===== src/rtl/rtype_sequencer.sv =====
// rtype_sequencer: LEGv8 R-format sequencer (IDLE/DECODE/EXECUTE/WRITEBACK), all outputs registered.
// Define SEQ_XZR_EN to suppress the register write for Rd=31 (XZR); done still pulses.
module rtype_sequencer #(
   parameter int DATA_WIDTH = 64,
   parameter int REG_ADDR_W = 6
) (
   input  logic                  clock,
   input  logic                  reset_n,
   input  logic                  instr_valid,
   output logic                  instr_ready,
   input  logic [31:0]           instr,
   output logic [REG_ADDR_W-1:0] Read1,
   output logic [REG_ADDR_W-1:0] Read2,
   output logic [REG_ADDR_W-1:0] WriteReg,
   output logic [DATA_WIDTH-1:0] WriteData,
   output logic                  RegWrite,
   output logic [1:0]            ALUOp,
   output logic [10:0]           Opcode_field,
   input  logic [DATA_WIDTH-1:0] ALU_result,
   input  logic                  Zero,
   output logic                  result_zero,
   output logic                  done,
   output logic                  illegal
);
   typedef enum logic [1:0] {IDLE, DECODE, EXECUTE, WRITEBACK} state_t;
   state_t state, state_next;
   logic [4:0] rd;
   logic accept, supported, write_en, ready_d, illegal_d, done_d, write_d, unused_shamt;
   assign unused_shamt = ^instr[15:10];
   assign accept = instr_ready & instr_valid;
   always_ff @(posedge clock or negedge reset_n) begin
      if (!reset_n) begin
         state        <= IDLE;
         instr_ready  <= 1'b1;
         illegal      <= 1'b0;
         done         <= 1'b0;
         RegWrite     <= 1'b0;
         Read1        <= '0;
         Read2        <= '0;
         WriteReg     <= '0;
         WriteData    <= '0;
         result_zero  <= 1'b0;
         ALUOp        <= 2'b00;
         Opcode_field <= '0;
         rd           <= '0;
      end else begin
         state       <= state_next;
         instr_ready <= ready_d;
         illegal     <= illegal_d;
         done        <= done_d;
         RegWrite    <= write_d;
         if (accept) begin
            Read1        <= REG_ADDR_W'(instr[9:5]);
            Read2        <= REG_ADDR_W'(instr[20:16]);
            Opcode_field <= instr[31:21];
            ALUOp        <= 2'b10;
            rd           <= instr[4:0];
         end
         if (state == EXECUTE) begin
            WriteData   <= ALU_result;
            result_zero <= Zero;
            WriteReg    <= REG_ADDR_W'(rd);
         end
      end
   end
   // illegal is already valid during DECODE, so it doubles as the decode verdict
   always_comb begin
      state_next = state;
      case (state)
         IDLE:    state_next = accept ? DECODE : IDLE;
         DECODE:  state_next = illegal ? IDLE : EXECUTE;
         EXECUTE: state_next = WRITEBACK;
         default: state_next = IDLE;
      endcase
   end
   always_comb begin
      supported = instr[31:21] inside {11'b10001010000, 11'b10101010000, 11'b10001011000, 11'b11001011000};
      write_en  = 1'b1;
`ifdef SEQ_XZR_EN
      write_en  = rd != 5'd31;
`endif
      ready_d   = state_next == IDLE;
      illegal_d = accept & ~supported;
      done_d    = state == EXECUTE;
      write_d   = (state == EXECUTE) & write_en;
   end
endmodule


===== config.mk =====
export PLATFORM = ihp-sg13g2
export DESIGN_NAME = rtype_sequencer
export DESIGN_NICKNAME = d
export VERILOG_FILES = /design/src/rtl/rtype_sequencer.sv
export SDC_FILE = /design/constraint.sdc
export NUM_CORES = 1
export LEC_CHECK = 0
export BUFFER_PORTS_ARGS = -buffer_cell sg13g2_buf_2
export CORE_ASPECT_RATIO = 0.7
export CORE_MARGIN = 22
export CORE_UTILIZATION = 35
export DETAILED_ROUTE_END_ITERATION = 8
export GPL_ROUTABILITY_DRIVEN = 0
export PLACE_DENSITY_LB_ADDON = 0.2
export SLEW_MARGIN = 20
export SYNTH_ARGS = -nofsm -noshare
export SYNTH_HDL_FRONTEND = slang
export SYNTH_SLANG_ARGS = --single-unit

===== constraint.sdc =====
create_clock -name clock -period 2.16 [get_ports clock]
set_input_delay 0.324 -clock clock [delete_from_list [all_inputs] [get_ports clock]]
set_output_delay 0.324 -clock clock [all_outputs]
set_load 0.02 [all_outputs]

# After elaboration in Yosys (flattened, before gate mapping)

Cells that the tools add are included.

Flip-flop bits (word level): 102
Output and inout bits: 100
Word-level logic and storage cells: 27
Bits of input ports: 100

Equal/unequal tests: 6
Multiplexer cells: 3
Reductions and logical operators: 3
Bitwise logic cells: 3

Operator list:

| kind                                          | number |
|---|---|
| == test 11 bit, second input constant         | 4 |
| one-hot mux 2 bit (3 select lines)            | 1 |
| logical NOT 2 bit                             | 2 |
| nonzero test 4 bit                            | 1 |
| AND 1 bit                                     | 2 |
| == test 2 x 1 -> 1 bit, second input constant | 1 |
| == test 2 bit, second input constant          | 1 |
| 2-to-1 mux 2 bit                              | 1 |
| 2-to-1 mux 1 bit                              | 1 |
| NOT 1 bit                                     | 1 |

# Depth between registers and ports, before layout

Gate-level depths: netlist (run 1).

Depth after elaboration: 4
Gate-level depth with buffers: 5
Gate-level depth less buffers: 3

# Worst setup path after synthesis (run 1)

Ideal clock, no wire load.

Path kind: input to register
From: in instr_valid
To: reg Read1[0]
Arrival time: 735 ps
Slack: 1303 ps
Stages: 4
Data required time: 2038 ps
Cells stage by stage: nor2b_2 buf_8 buf_8 mux2_1

Longest elaborated chain between the ends: 1

Ends and longest elaborated chain:

| element                | RTL line | RTL |
|---|---|---|
| start: declaration     | 9        | `input logic instr_valid,` |
| AND 1 bit              | 30       | `assign accept = instr_ready & instr_valid;` |
| end signal: assignment | 53       | `Read1 <= REG_ADDR_W'(instr[9:5]);` |
| end: declaration       | 12       | `output logic [REG_ADDR_W-1:0] Read1,` |

No other way between the ends.
A chain may end at the register's enable or synchronous reset.

# Worst setup path after layout (run 1)

From: reg state[1]
To: reg WriteData[21]

Longest elaborated chain between the ends: 1

Ends and longest elaborated chain:

| element                  | RTL line | RTL |
|---|---|---|
| start: declaration       | 26       | `state_t state, state_next;` |
| start signal: assignment | 47       | `state <= state_next;` |
| == test 2 bit            | 59       | `if (state == EXECUTE) begin` |
| end signal: assignment   | 60       | `WriteData <= ALU_result;` |
| end: declaration         | 15       | `output logic [DATA_WIDTH-1:0] WriteData,` |

No other way between the ends.

==> flow_summary_export.csv, run 1 <==
group,metric,value,unit
pwr,power_leakage,744,nW
timing,clock_skew,5.36,ps
clocking,holdBufCountCts,0,
clocking,cts_sinks,102,
routing,wirelength,15800,um
place,io_buffer_count,189,
pwr,max-vdd-ir-drop,7.90,mV
final_layout,register_area,5000,um^2
synthesis,netlist_area,7390,um^2
clocking,clk_pin_slew,30,ps
synthesis,syn_inst,236,
synthesis,ys_seq_area_frac,0.676,
worst_setup_path,worst_path_max_delay_cell,"buf_1",
routing,drt_iter0_drc,137,
final_layout,final_cell_mix,"190 x buf_2, 102 x dfrbpq_1, 95 x mux2_1, 32 x buf_1, 16 x buf_16",
floorplanning,start_util,0.364,
routing,drtPass1Iterations,4,
final_layout,area_delta_synth_final,31.3,%
worst_setup_path,cp.arrival,1400,ps
synthesis,ys_ff_latch,102,
clocking,cts_max_level,4,
synthesis,ys.flop_type,"dfrbpq_1",
final_layout,layout_commonest_cell,"buf_2",
worst_setup_path,cp-end-kind,"flip-flop",
floorplanning,io_pins,200,
job,timing.max_cap.violations,0,
floorplanning,die_h,166,um
final_layout,nFillCells,1120,
place,placed_cells,444,
pwr,power,8.21,mW
routing,wl_metal2,7720,um
synthesis,synth.avg_cell_area,31.3,um^2
timing,rsz0062_at_grt,"no",
clocking,clock_latency,290,ps
worst_setup_path,critical_path_class,"reg2reg",
routing,wl_per_cell,33.6,um
worst_hold_path,min_path_type,"in2reg",
timing,period_minus_slack,1220,ps
timing,hold_viol_final,0,
worst_setup_path,startpoint_type,"flip-flop",
final_layout,final-instance-count-excl-fill,471,
timing,finalSetupViolCount,0,
floorplanning,core,20300,um^2
pwr,pwr_density_cell,846,nW/um^2
worst_setup_path,path_common_cell,"buf_1",
timing,finalCritPeriodShare,0.565,
routing,metal4WireLength,43,um
routing,viasPerCell,5.46,
timing,max_freq,819,MHz
clocking,root_buffer,"buf_8",
grt,grt_max_degree,17,
final_layout,diodes,0,
clocking,clock_path_buffers,2,
final_layout,multi_input_area,1880,um^2
timing,finalSetupTns,0,ps
grt,grt_pass1_vias,3135,
worst_setup_path,cpPeakStageDelay,260,ps
grt,grt_usage,0.0598,
floorplanning,die_x,218,um
worst_setup_path,worstPathCellList,"inv_4 -> nor2_2 -> buf_1 -> buf_1 -> mux2_1",
routing,wl_metal3,8080,um
grt,antenna_found_initial,0,
routing,via_count,2570,
final_layout,fin_nets,563,
timing,slew_violations,0,
outcome,violations,"fanout limit",
floorplanning,tap_cells,0,
timing,slew_headroom,0.899,
clocking,cts_setup_buffers,0,
outcome,outcome,"complete, but fails checks",
synthesis,yosysUniqueCellTypes,18,
worst_setup_path,crit_fanout,8,
clocking,cts_tree,"done",
timing,worstMarginPinSlew,252,ps
clocking,cts-resized-gates,0,
place,dpl.hpwl,13000,um
floorplanning,die_area,36000,um^2
clocking,cts_made_buffers,17,
routing,antenna_left,0,
synthesis,ys_warn_count,1,
floorplanning,rows,31,
grt,grt_overflow,0,
grt,grt_first_pass_wirelength,23200,um
routing,remaining_drc_errors,0,
final_layout,drive_gt1_frac,0.448,
timing,drv_fanout,1,
worst_setup_path,cp.required,2340,ps
per-layer routing:
| metal | track usage | share of wire | up-vias |
|---|---|---|---|
| Metal3 | 0.110 | 0.51 | 3 |
| Metal1 | - | - | 1357 |
| Metal2 | 0.132 | 0.49 | 1210 |
| Metal4 | 0 | 0.0027 | 0 |
| Metal5 | 0 | 0 | - |
where the power goes:
group | total (mW) | internal, mW | switching (mW)
clock | 1.67 | 1.12 | 0.546
combinational | 2.39 | 1.23 | 1.16
sequential | 4.15 | 3.85 | 0.300
total | 8.21 | 6.20 | 2.00
cells in the mapped netlist, types with 2 or more instances:
master | count | share of area
buf_1 | 5 | 0.0049
nand2b_1 | 2 | 0.0025
mux2_1 | 95 | 0.23
a21oi_1 | 2 | 0.0025
inv_1 | 4 | 0.0029
nand2_1 | 2 | 0.0020
buf_16 | 7 | 0.043
o21ai_1 | 2 | 0.0025
dfrbpq_1 | 102 | 0.68
or2_1 | 2 | 0.0025
buf_8 | 5 | 0.016
nor4_1 | 2 | 0.0029
worst paths after layout:
kind / start / endpoint / slack, ps / cells after the start
max: state[1] / WriteData[21] / 940 / 5
min: instr[4] / rd[4] / 220 / 2
max reg2reg: state[1] / WriteData[21] / 940 / 5
min reg2reg: ALUOp[1] / ALUOp[1] / 280 / 1
max in group asynchronous: reset_n / WriteData[60] / 1330 / 3
min in group asynchronous: reset_n / WriteData[4] / 370 / 2
registers in the layout, summed over array words and instances, names as in the netlist, 2 cells and up:
register / flops
Opcode_field: 11
WriteReg: 5
rd: 5
state: 2
Read1: 5
WriteData: 64
Read2: 5
per-stage QoR:
stage | utilization | setup WS [ps] | hold WS, ps | cell area [um^2]
after global placement | 0.438 | 885 | 271 | 8890
after CTS | 0.478 | 878 | 192 | 9700
after floorplan | - | 1300 | 260 | 7410
after global routing | 0.478 | 831 | 178 | 9700
after detailed placement | 0.438 | 867 | 278 | 8890
final | 0.478 | 939 | 218 | 9700
worst max-delay path, delay by kind of cell, from the launching register on:
family	cells	cell delay [ps]
flip-flops	1	200
buffers and inverters	3	530
AND/OR/NAND/NOR	1	150
multiplexers	1	220
cell type report:
type,count,area share
multi-input combinational,111,0.194
timing repair buffer,222,0.202
sequential,102,0.515
clock inverter,10,0.00561
clock buffer,17,0.0773
inverter,5,0.00337
tie,4,0.00299
cell families (layout without fill, tap and decap cells):
group           Yosys count  in the layout  share of synthesized area
mux                      95             95                      0.233
other cells               1              4                   0.000982
buf+inv                  22            254                     0.0683
flops                   102            102                      0.676
simple gates             12             12                     0.0162
compound gates            4              4                    0.00491
(Power assumes the default switching activity.)
==> run 2: changes to the inputs <==
Settings changed: ABC_AREA set to 1.
Clock period 2.16 ns to 1.08 ns, I/O delays scaled along.
==> flow_summary_export.csv, run 2 <==
group,metric,value,unit
routing,drt_iter0_drc,71,
synthesis,synthTopCellsByCount,"102 x dfrbpq_1, 82 x mux2_1, 15 x nor2_1",
timing,drv_fanout,1,
synthesis,ys_ff_latch,102,
job,timing.max_cap.violations,0,
final_layout,area_delta_synth_final,38.1,%
synthesis,synth.avg_cell_area,27.4,um^2
worst_setup_path,path_common_cell,"buf_2",
pwr,pwr_density_cell,1660,nW/um^2
clocking,cts_sinks,102,
grt,grt_usage,0.0610,
routing,drtPass1Iterations,4,
routing,wirelength,15900,um
routing,remaining_drc_errors,0,
synthesis,synth_top_cell_area_share,0.700,
grt,grt_pass1_vias,3175,
grt,grt_first_pass_wirelength,23100,um
grt,grt_max_degree,17,
floorplanning,io_pins,200,
timing,finalSetupViolCount,0,
clocking,root_buffer,"buf_8",
floorplanning,tap_cells,0,
clocking,cts_made_buffers,17,
worst_setup_path,worst_path_max_delay_cell,"mux2_1",
clocking,cts_max_level,4,
floorplanning,rows,31,
pwr,max-vdd-ir-drop,14.2,mV
synthesis,ys_warn_count,1,
final_layout,final_cell_mix,"201 x buf_2, 102 x dfrbpq_1, 82 x mux2_1, 25 x buf_1, 22 x inv_1",
floorplanning,die_area,35100,um^2
timing,rsz0062_at_grt,"no",
timing,max_freq,1070,MHz
grt,antenna_found_initial,0,
synthesis,netlist_top_cells_area,"dfrbpq_1 70%, mux2_1 21%, nor2_1 1.5%, a21oi_1 1.4%, nand2_1 1.0%",
timing,period_minus_slack,937,ps
pwr,power_leakage,707,nW
worst_setup_path,cpPeakStageDelay,190,ps
worst_hold_path,min_path_type,"in2reg",
final_layout,diodes,0,
clocking,cts_setup_buffers,0,
synthesis,netlist_area,7140,um^2
grt,grt_overflow,0,
place,dpl.hpwl,13100,um
worst_setup_path,cp.required,1260,ps
routing,wl_per_cell,31.6,um
timing,finalCritPeriodShare,0.868,
clocking,clock_latency,290,ps
final_layout,fin_nets,595,
timing,finalSetupTns,0,ps
routing,via_count,2664,
clocking,cts_tree,"done",
worst_setup_path,cp-end-kind,"flip-flop",
final_layout,drive_gt1_frac,0.443,
synthesis,ys_seq_area_frac,0.700,
worst_setup_path,worstPathCellList,"inv_1 -> nor2_2 -> buf_2 -> buf_2 -> mux2_1",
synthesis,synth_top_area_cell,"dfrbpq_1",
outcome,outcome,"complete, but fails checks",
place,io_buffer_count,189,
routing,antenna_left,0,
floorplanning,core,20000,um^2
timing,hold_viol_final,0,
synthesis,yosysMostFrequentCell,"dfrbpq_1",
routing,viasPerCell,5.30,
timing,worstMarginPinSlew,244,ps
synthesis,ys.flop_type,"dfrbpq_1",
worst_setup_path,crit_family,"buffers and inverters",
timing,slew_violations,0,
synthesis,syn_inst,260,
timing,slew_headroom,0.903,
synthesis,yosysUniqueCellTypes,16,
worst_setup_path,critical_path_class,"reg2reg",
final_layout,layout_commonest_cell,"buf_2",
clocking,clock_path_buffers,2,
worst_setup_path,crit_fanout,8,
timing,setup_ws,143,ps
clocking,cts-resized-gates,0,
final_layout,nFillCells,1127,
timing,clock_skew,3.13,ps
floorplanning,start_util,0.357,
clocking,clk_pin_slew,30,ps
outcome,violations,"fanout limit",
final_layout,reg_top3,"WriteData (64), Opcode_field (11)",
final_layout,largest_register_ffs,64,
worst_setup_path,cp.arrival,1120,ps
final_layout,regMostFlops,"WriteData",
worst_setup_path,startpoint_type,"flip-flop",
clocking,holdBufCountCts,0,
floorplanning,die_x,215,um
worst_setup_path,path_buf_inv,3,
floorplanning,die_h,163,um
place,post-place-ws,124,ps
[run 2: cell count changes after synthesis, sizes merged, moves of 3 or more]
| cell | delta |
|---|---|
| inv | +7 |
| nor2 | +15 |
| o21ai | +3 |
| mux2 | -13 |
| a21oi | +9 |
| nand2 | +8 |
[run 2: final timing paths]
kind | start | endpoint | slack [ps] | cells past startpoint
max in group asynchronous | reset_n | WriteData[15] | 470 | 4
setup reg to reg | state[1] | WriteData[58] | 140 | 5
hold reg to reg | rd[3] | WriteReg[3] | 290 | 2
setup / recovery | state[1] | WriteData[58] | 140 | 5
hold / removal | instr[4] | rd[4] | 50 | 3
min in group asynchronous | reset_n | Read2[4] | 130 | 2
[run 2: kinds of logic after synthesis]
logic type | share of synthesized area
flops | 0.700
simple gates | 0.0331
buf+inv | 0.0369
compound gates | 0.0203
other cells | 0.00102
mux | 0.208
[run 2: area by class of cell]
| type | instances | area [um^2] | share of cell area |
|---|---|---|---|
| tie cells | 4 | 29.0 | 0.00295 |
| clock inverters | 10 | 54.4 | 0.00552 |
| multi-input cells | 128 | 1870 | 0.190 |
| clock buffers | 17 | 749 | 0.0760 |
| repair buffers | 230 | 2090 | 0.212 |
| inverters | 12 | 65.3 | 0.00663 |
| flip-flops and latches | 102 | 5000 | 0.507 |
[run 2: layer usage]
layer	vias to the layer above	track usage	wire length, um
Metal2	1222	0.131	7680
Metal5	-	0	0
Metal1	1440	-	-
Metal4	0	0	8
Metal3	2	0.115	8190
[run 2: where the power goes]
part / internal (mW) / total [mW] / switching [mW]
registers: 7.65 / 8.20 / 0.551
logic: 2.41 / 4.78 / 2.37
clock network: 2.24 / 3.34 / 1.10
total: 12.3 / 16.3 / 4.02
[run 2: tightest hold or removal path: stages]
cell and delay (ps):
buf_2 50, nor2_1 30, a21oi_1 30
[run 2: per-stage QoR]
step	hold slack, ps	std cells	area (um^2)	power, mW	utilization
final	46.0	503	9850	16.3	0.494
after global routing	27.5	503	9850	17.1	0.494
after CTS	32.4	503	9850	16.6	0.494
after detailed placement	280	476	9050	13.1	0.453
after global placement	278	475	9040	13.1	0.453
after floorplan	259	263	7160	11.1	-
==> run 3: changes to the inputs <==
Settings changed: CORE_ASPECT_RATIO 0.7 to 0.8, PLACE_DENSITY set to 0.63, PLACE_DENSITY_LB_ADDON 0.2 to not set.
==> flow_summary_export.csv, run 3 (synthesized netlist as in run 2, its figures left out) <==
group,metric,value,unit
pwr,clkPwrFrac,0.204,
floorplanning,die_h,172,um
clocking,cts_max_level,4,
outcome,violations,"fanout limit",
floorplanning,start_util,0.359,
place,dpl.hpwl,13100,um
worst_setup_path,cp.arrival,1130,ps
routing,remaining_drc_errors,0,
pwr,p_sw,4.01,mW
grt,grt_usage,0.0608,
routing,wl_per_cell,31.6,um
floorplanning,io_pins,200,
timing,finalCritPeriodShare,0.881,
timing,finalSetupTns,0,ps
routing,via_count,2653,
timing,slew_headroom,0.906,
grt,grt_max_degree,17,
pwr,pwr_density_cell,1660,nW/um^2
timing,hold_viol_final,0,
pwr,p_int,12.3,mW
final_layout,regMostFlops,"WriteData",
timing,rsz0062_at_grt,"no",
pwr,power_leakage,708,nW
final_layout,final_util,0.496,
final_layout,final_cell_mix,"201 x buf_2, 102 x dfrbpq_1, 82 x mux2_1, 23 x buf_1, 22 x inv_1",
routing,viasPerCell,5.28,
grt,grt_overflow,0,
clocking,clock_latency,290,ps
grt,grt_pass1_vias,3072,
outcome,outcome,"complete, but fails checks",
final_layout,design_area,9850,um^2
worst_hold_path,min_path_type,"in2reg",
clocking,cts_tree,"done",
job,timing.max_cap.violations,0,
final_layout,area_delta_synth_final,38.1,%
timing,finalSetupViolCount,0,
timing,worstMarginPinSlew,235,ps
floorplanning,die_x,204,um
place,dpl_cell_area,9020,um^2
routing,drtPass1Iterations,4,
routing,antenna_left,0,
worst_setup_path,critical_path_class,"reg2reg",
timing,slew_violations,0,
final_layout,reg_top3,"WriteData (64), Opcode_field (11)",
place,io_buffer_count,189,
pwr,switching_share,0.245,
clocking,clk_pin_slew,30,ps
pwr,seq_power_share,0.502,
grt,grt_first_pass_wirelength,23000,um
floorplanning,tap_cells,0,
worst_setup_path,crit_fanout,8,
final_layout,layout_commonest_cell,"buf_2",
clocking,clock_path_buffers,2,
timing,clock_skew,1.83,ps
floorplanning,die_area,35000,um^2
worst_setup_path,cp-end-kind,"flip-flop",
floorplanning,rows,33,
final_layout,largest_register_ffs,64,
timing,max_freq,1050,MHz
final_layout,fin_nets,594,
routing,wirelength,15900,um
timing,drv_fanout,1,
floorplanning,core,19900,um^2
pwr,combinationalPowerShare,0.295,
pwr,max-vdd-ir-drop,11.6,mV
routing,drt_iter0_drc,59,
final_layout,diodes,0,
clocking,cts_made_buffers,17,
clocking,root_buffer,"buf_8",
worst_setup_path,cp.required,1250,ps
timing,period_minus_slack,951,ps
clocking,cts_sinks,102,
grt,antenna_found_initial,0,
final_layout,drive_gt1_frac,0.446,
worst_setup_path,startpoint_type,"flip-flop",
run 3: cell type report:
| cell class | count | area (um^2) |
|---|---|---|
| Clock buffer | 17 | 749 |
| Inverter | 12 | 65.3 |
| Sequential cell | 102 | 5000 |
| Timing Repair Buffer | 229 | 2090 |
| Fill cell | 1091 | 10000 |
| Clock inverter | 10 | 54.4 |
| Multi-Input combinational cell | 128 | 1870 |
| Tie cell | 4 | 29.0 |
run 3: through the flow:
stage / cells / power [mW] / setup WS, ps / hold WS [ps]
after floorplan: 263 / 11.1 / 261 / 259
after global placement: 474 / 13.0 / 23.1 / 278
after detailed placement: 474 / 13.1 / 1.86 / 287
after CTS: 501 / 16.5 / 24.6 / 35.2
after global routing: 502 / 17.1 / 56.9 / 31.1
final: 502 / 16.3 / 129 / 52.4
run 3: path summary, 6_finish.rpt:
path                          start  cells past startpoint         endpoint  slack, ps
hold / removal             instr[0]                      3            rd[0]         50
setup / recovery           state[1]                      6    WriteData[21]        130
setup reg to reg           state[1]                      6    WriteData[21]        130
max in group asynchronous   reset_n                      3            rd[3]        560
hold reg to reg            ALUOp[1]                      1         ALUOp[1]        290
min in group asynchronous   reset_n                      1  Opcode_field[5]        130
run 3: metal layers:
metal	GRT usage	wire, um	vias to the layer above
Metal2	0.126	7550	1215
Metal4	0	6	0
Metal1	-	-	1436
Metal5	0	0	-
Metal3	0.118	8330	2
run 3: critical path, cell delays in order (launching register included):
cell and delay, ps:
dfrbpq_1 170, inv_1 50, nor2_2 70, buf_8 90
buf_4 120, buf_2 160, mux2_1 180
run 3: power groups by stage:
| stage | clock network [mW] | logic [mW] | registers, mW |
|---|---|---|---|
| global placement | 0 | 4.82 | 8.22 |
| finish | 3.33 | 4.81 | 8.20 |
| CTS | 3.40 | 4.89 | 8.23 |
| global route | 3.54 | 5.19 | 8.36 |
| floorplan | 0 | 1.97 | 9.13 |
| detailed placement | 0 | 4.87 | 8.25 |
run 3: timing repair:
action,CTS,global route
resized for setup,2,0
pin swaps,0,1
cloned,0,0
setup endpoints to repair,6,19
setup buffers,0,1
hold buffers,0,0
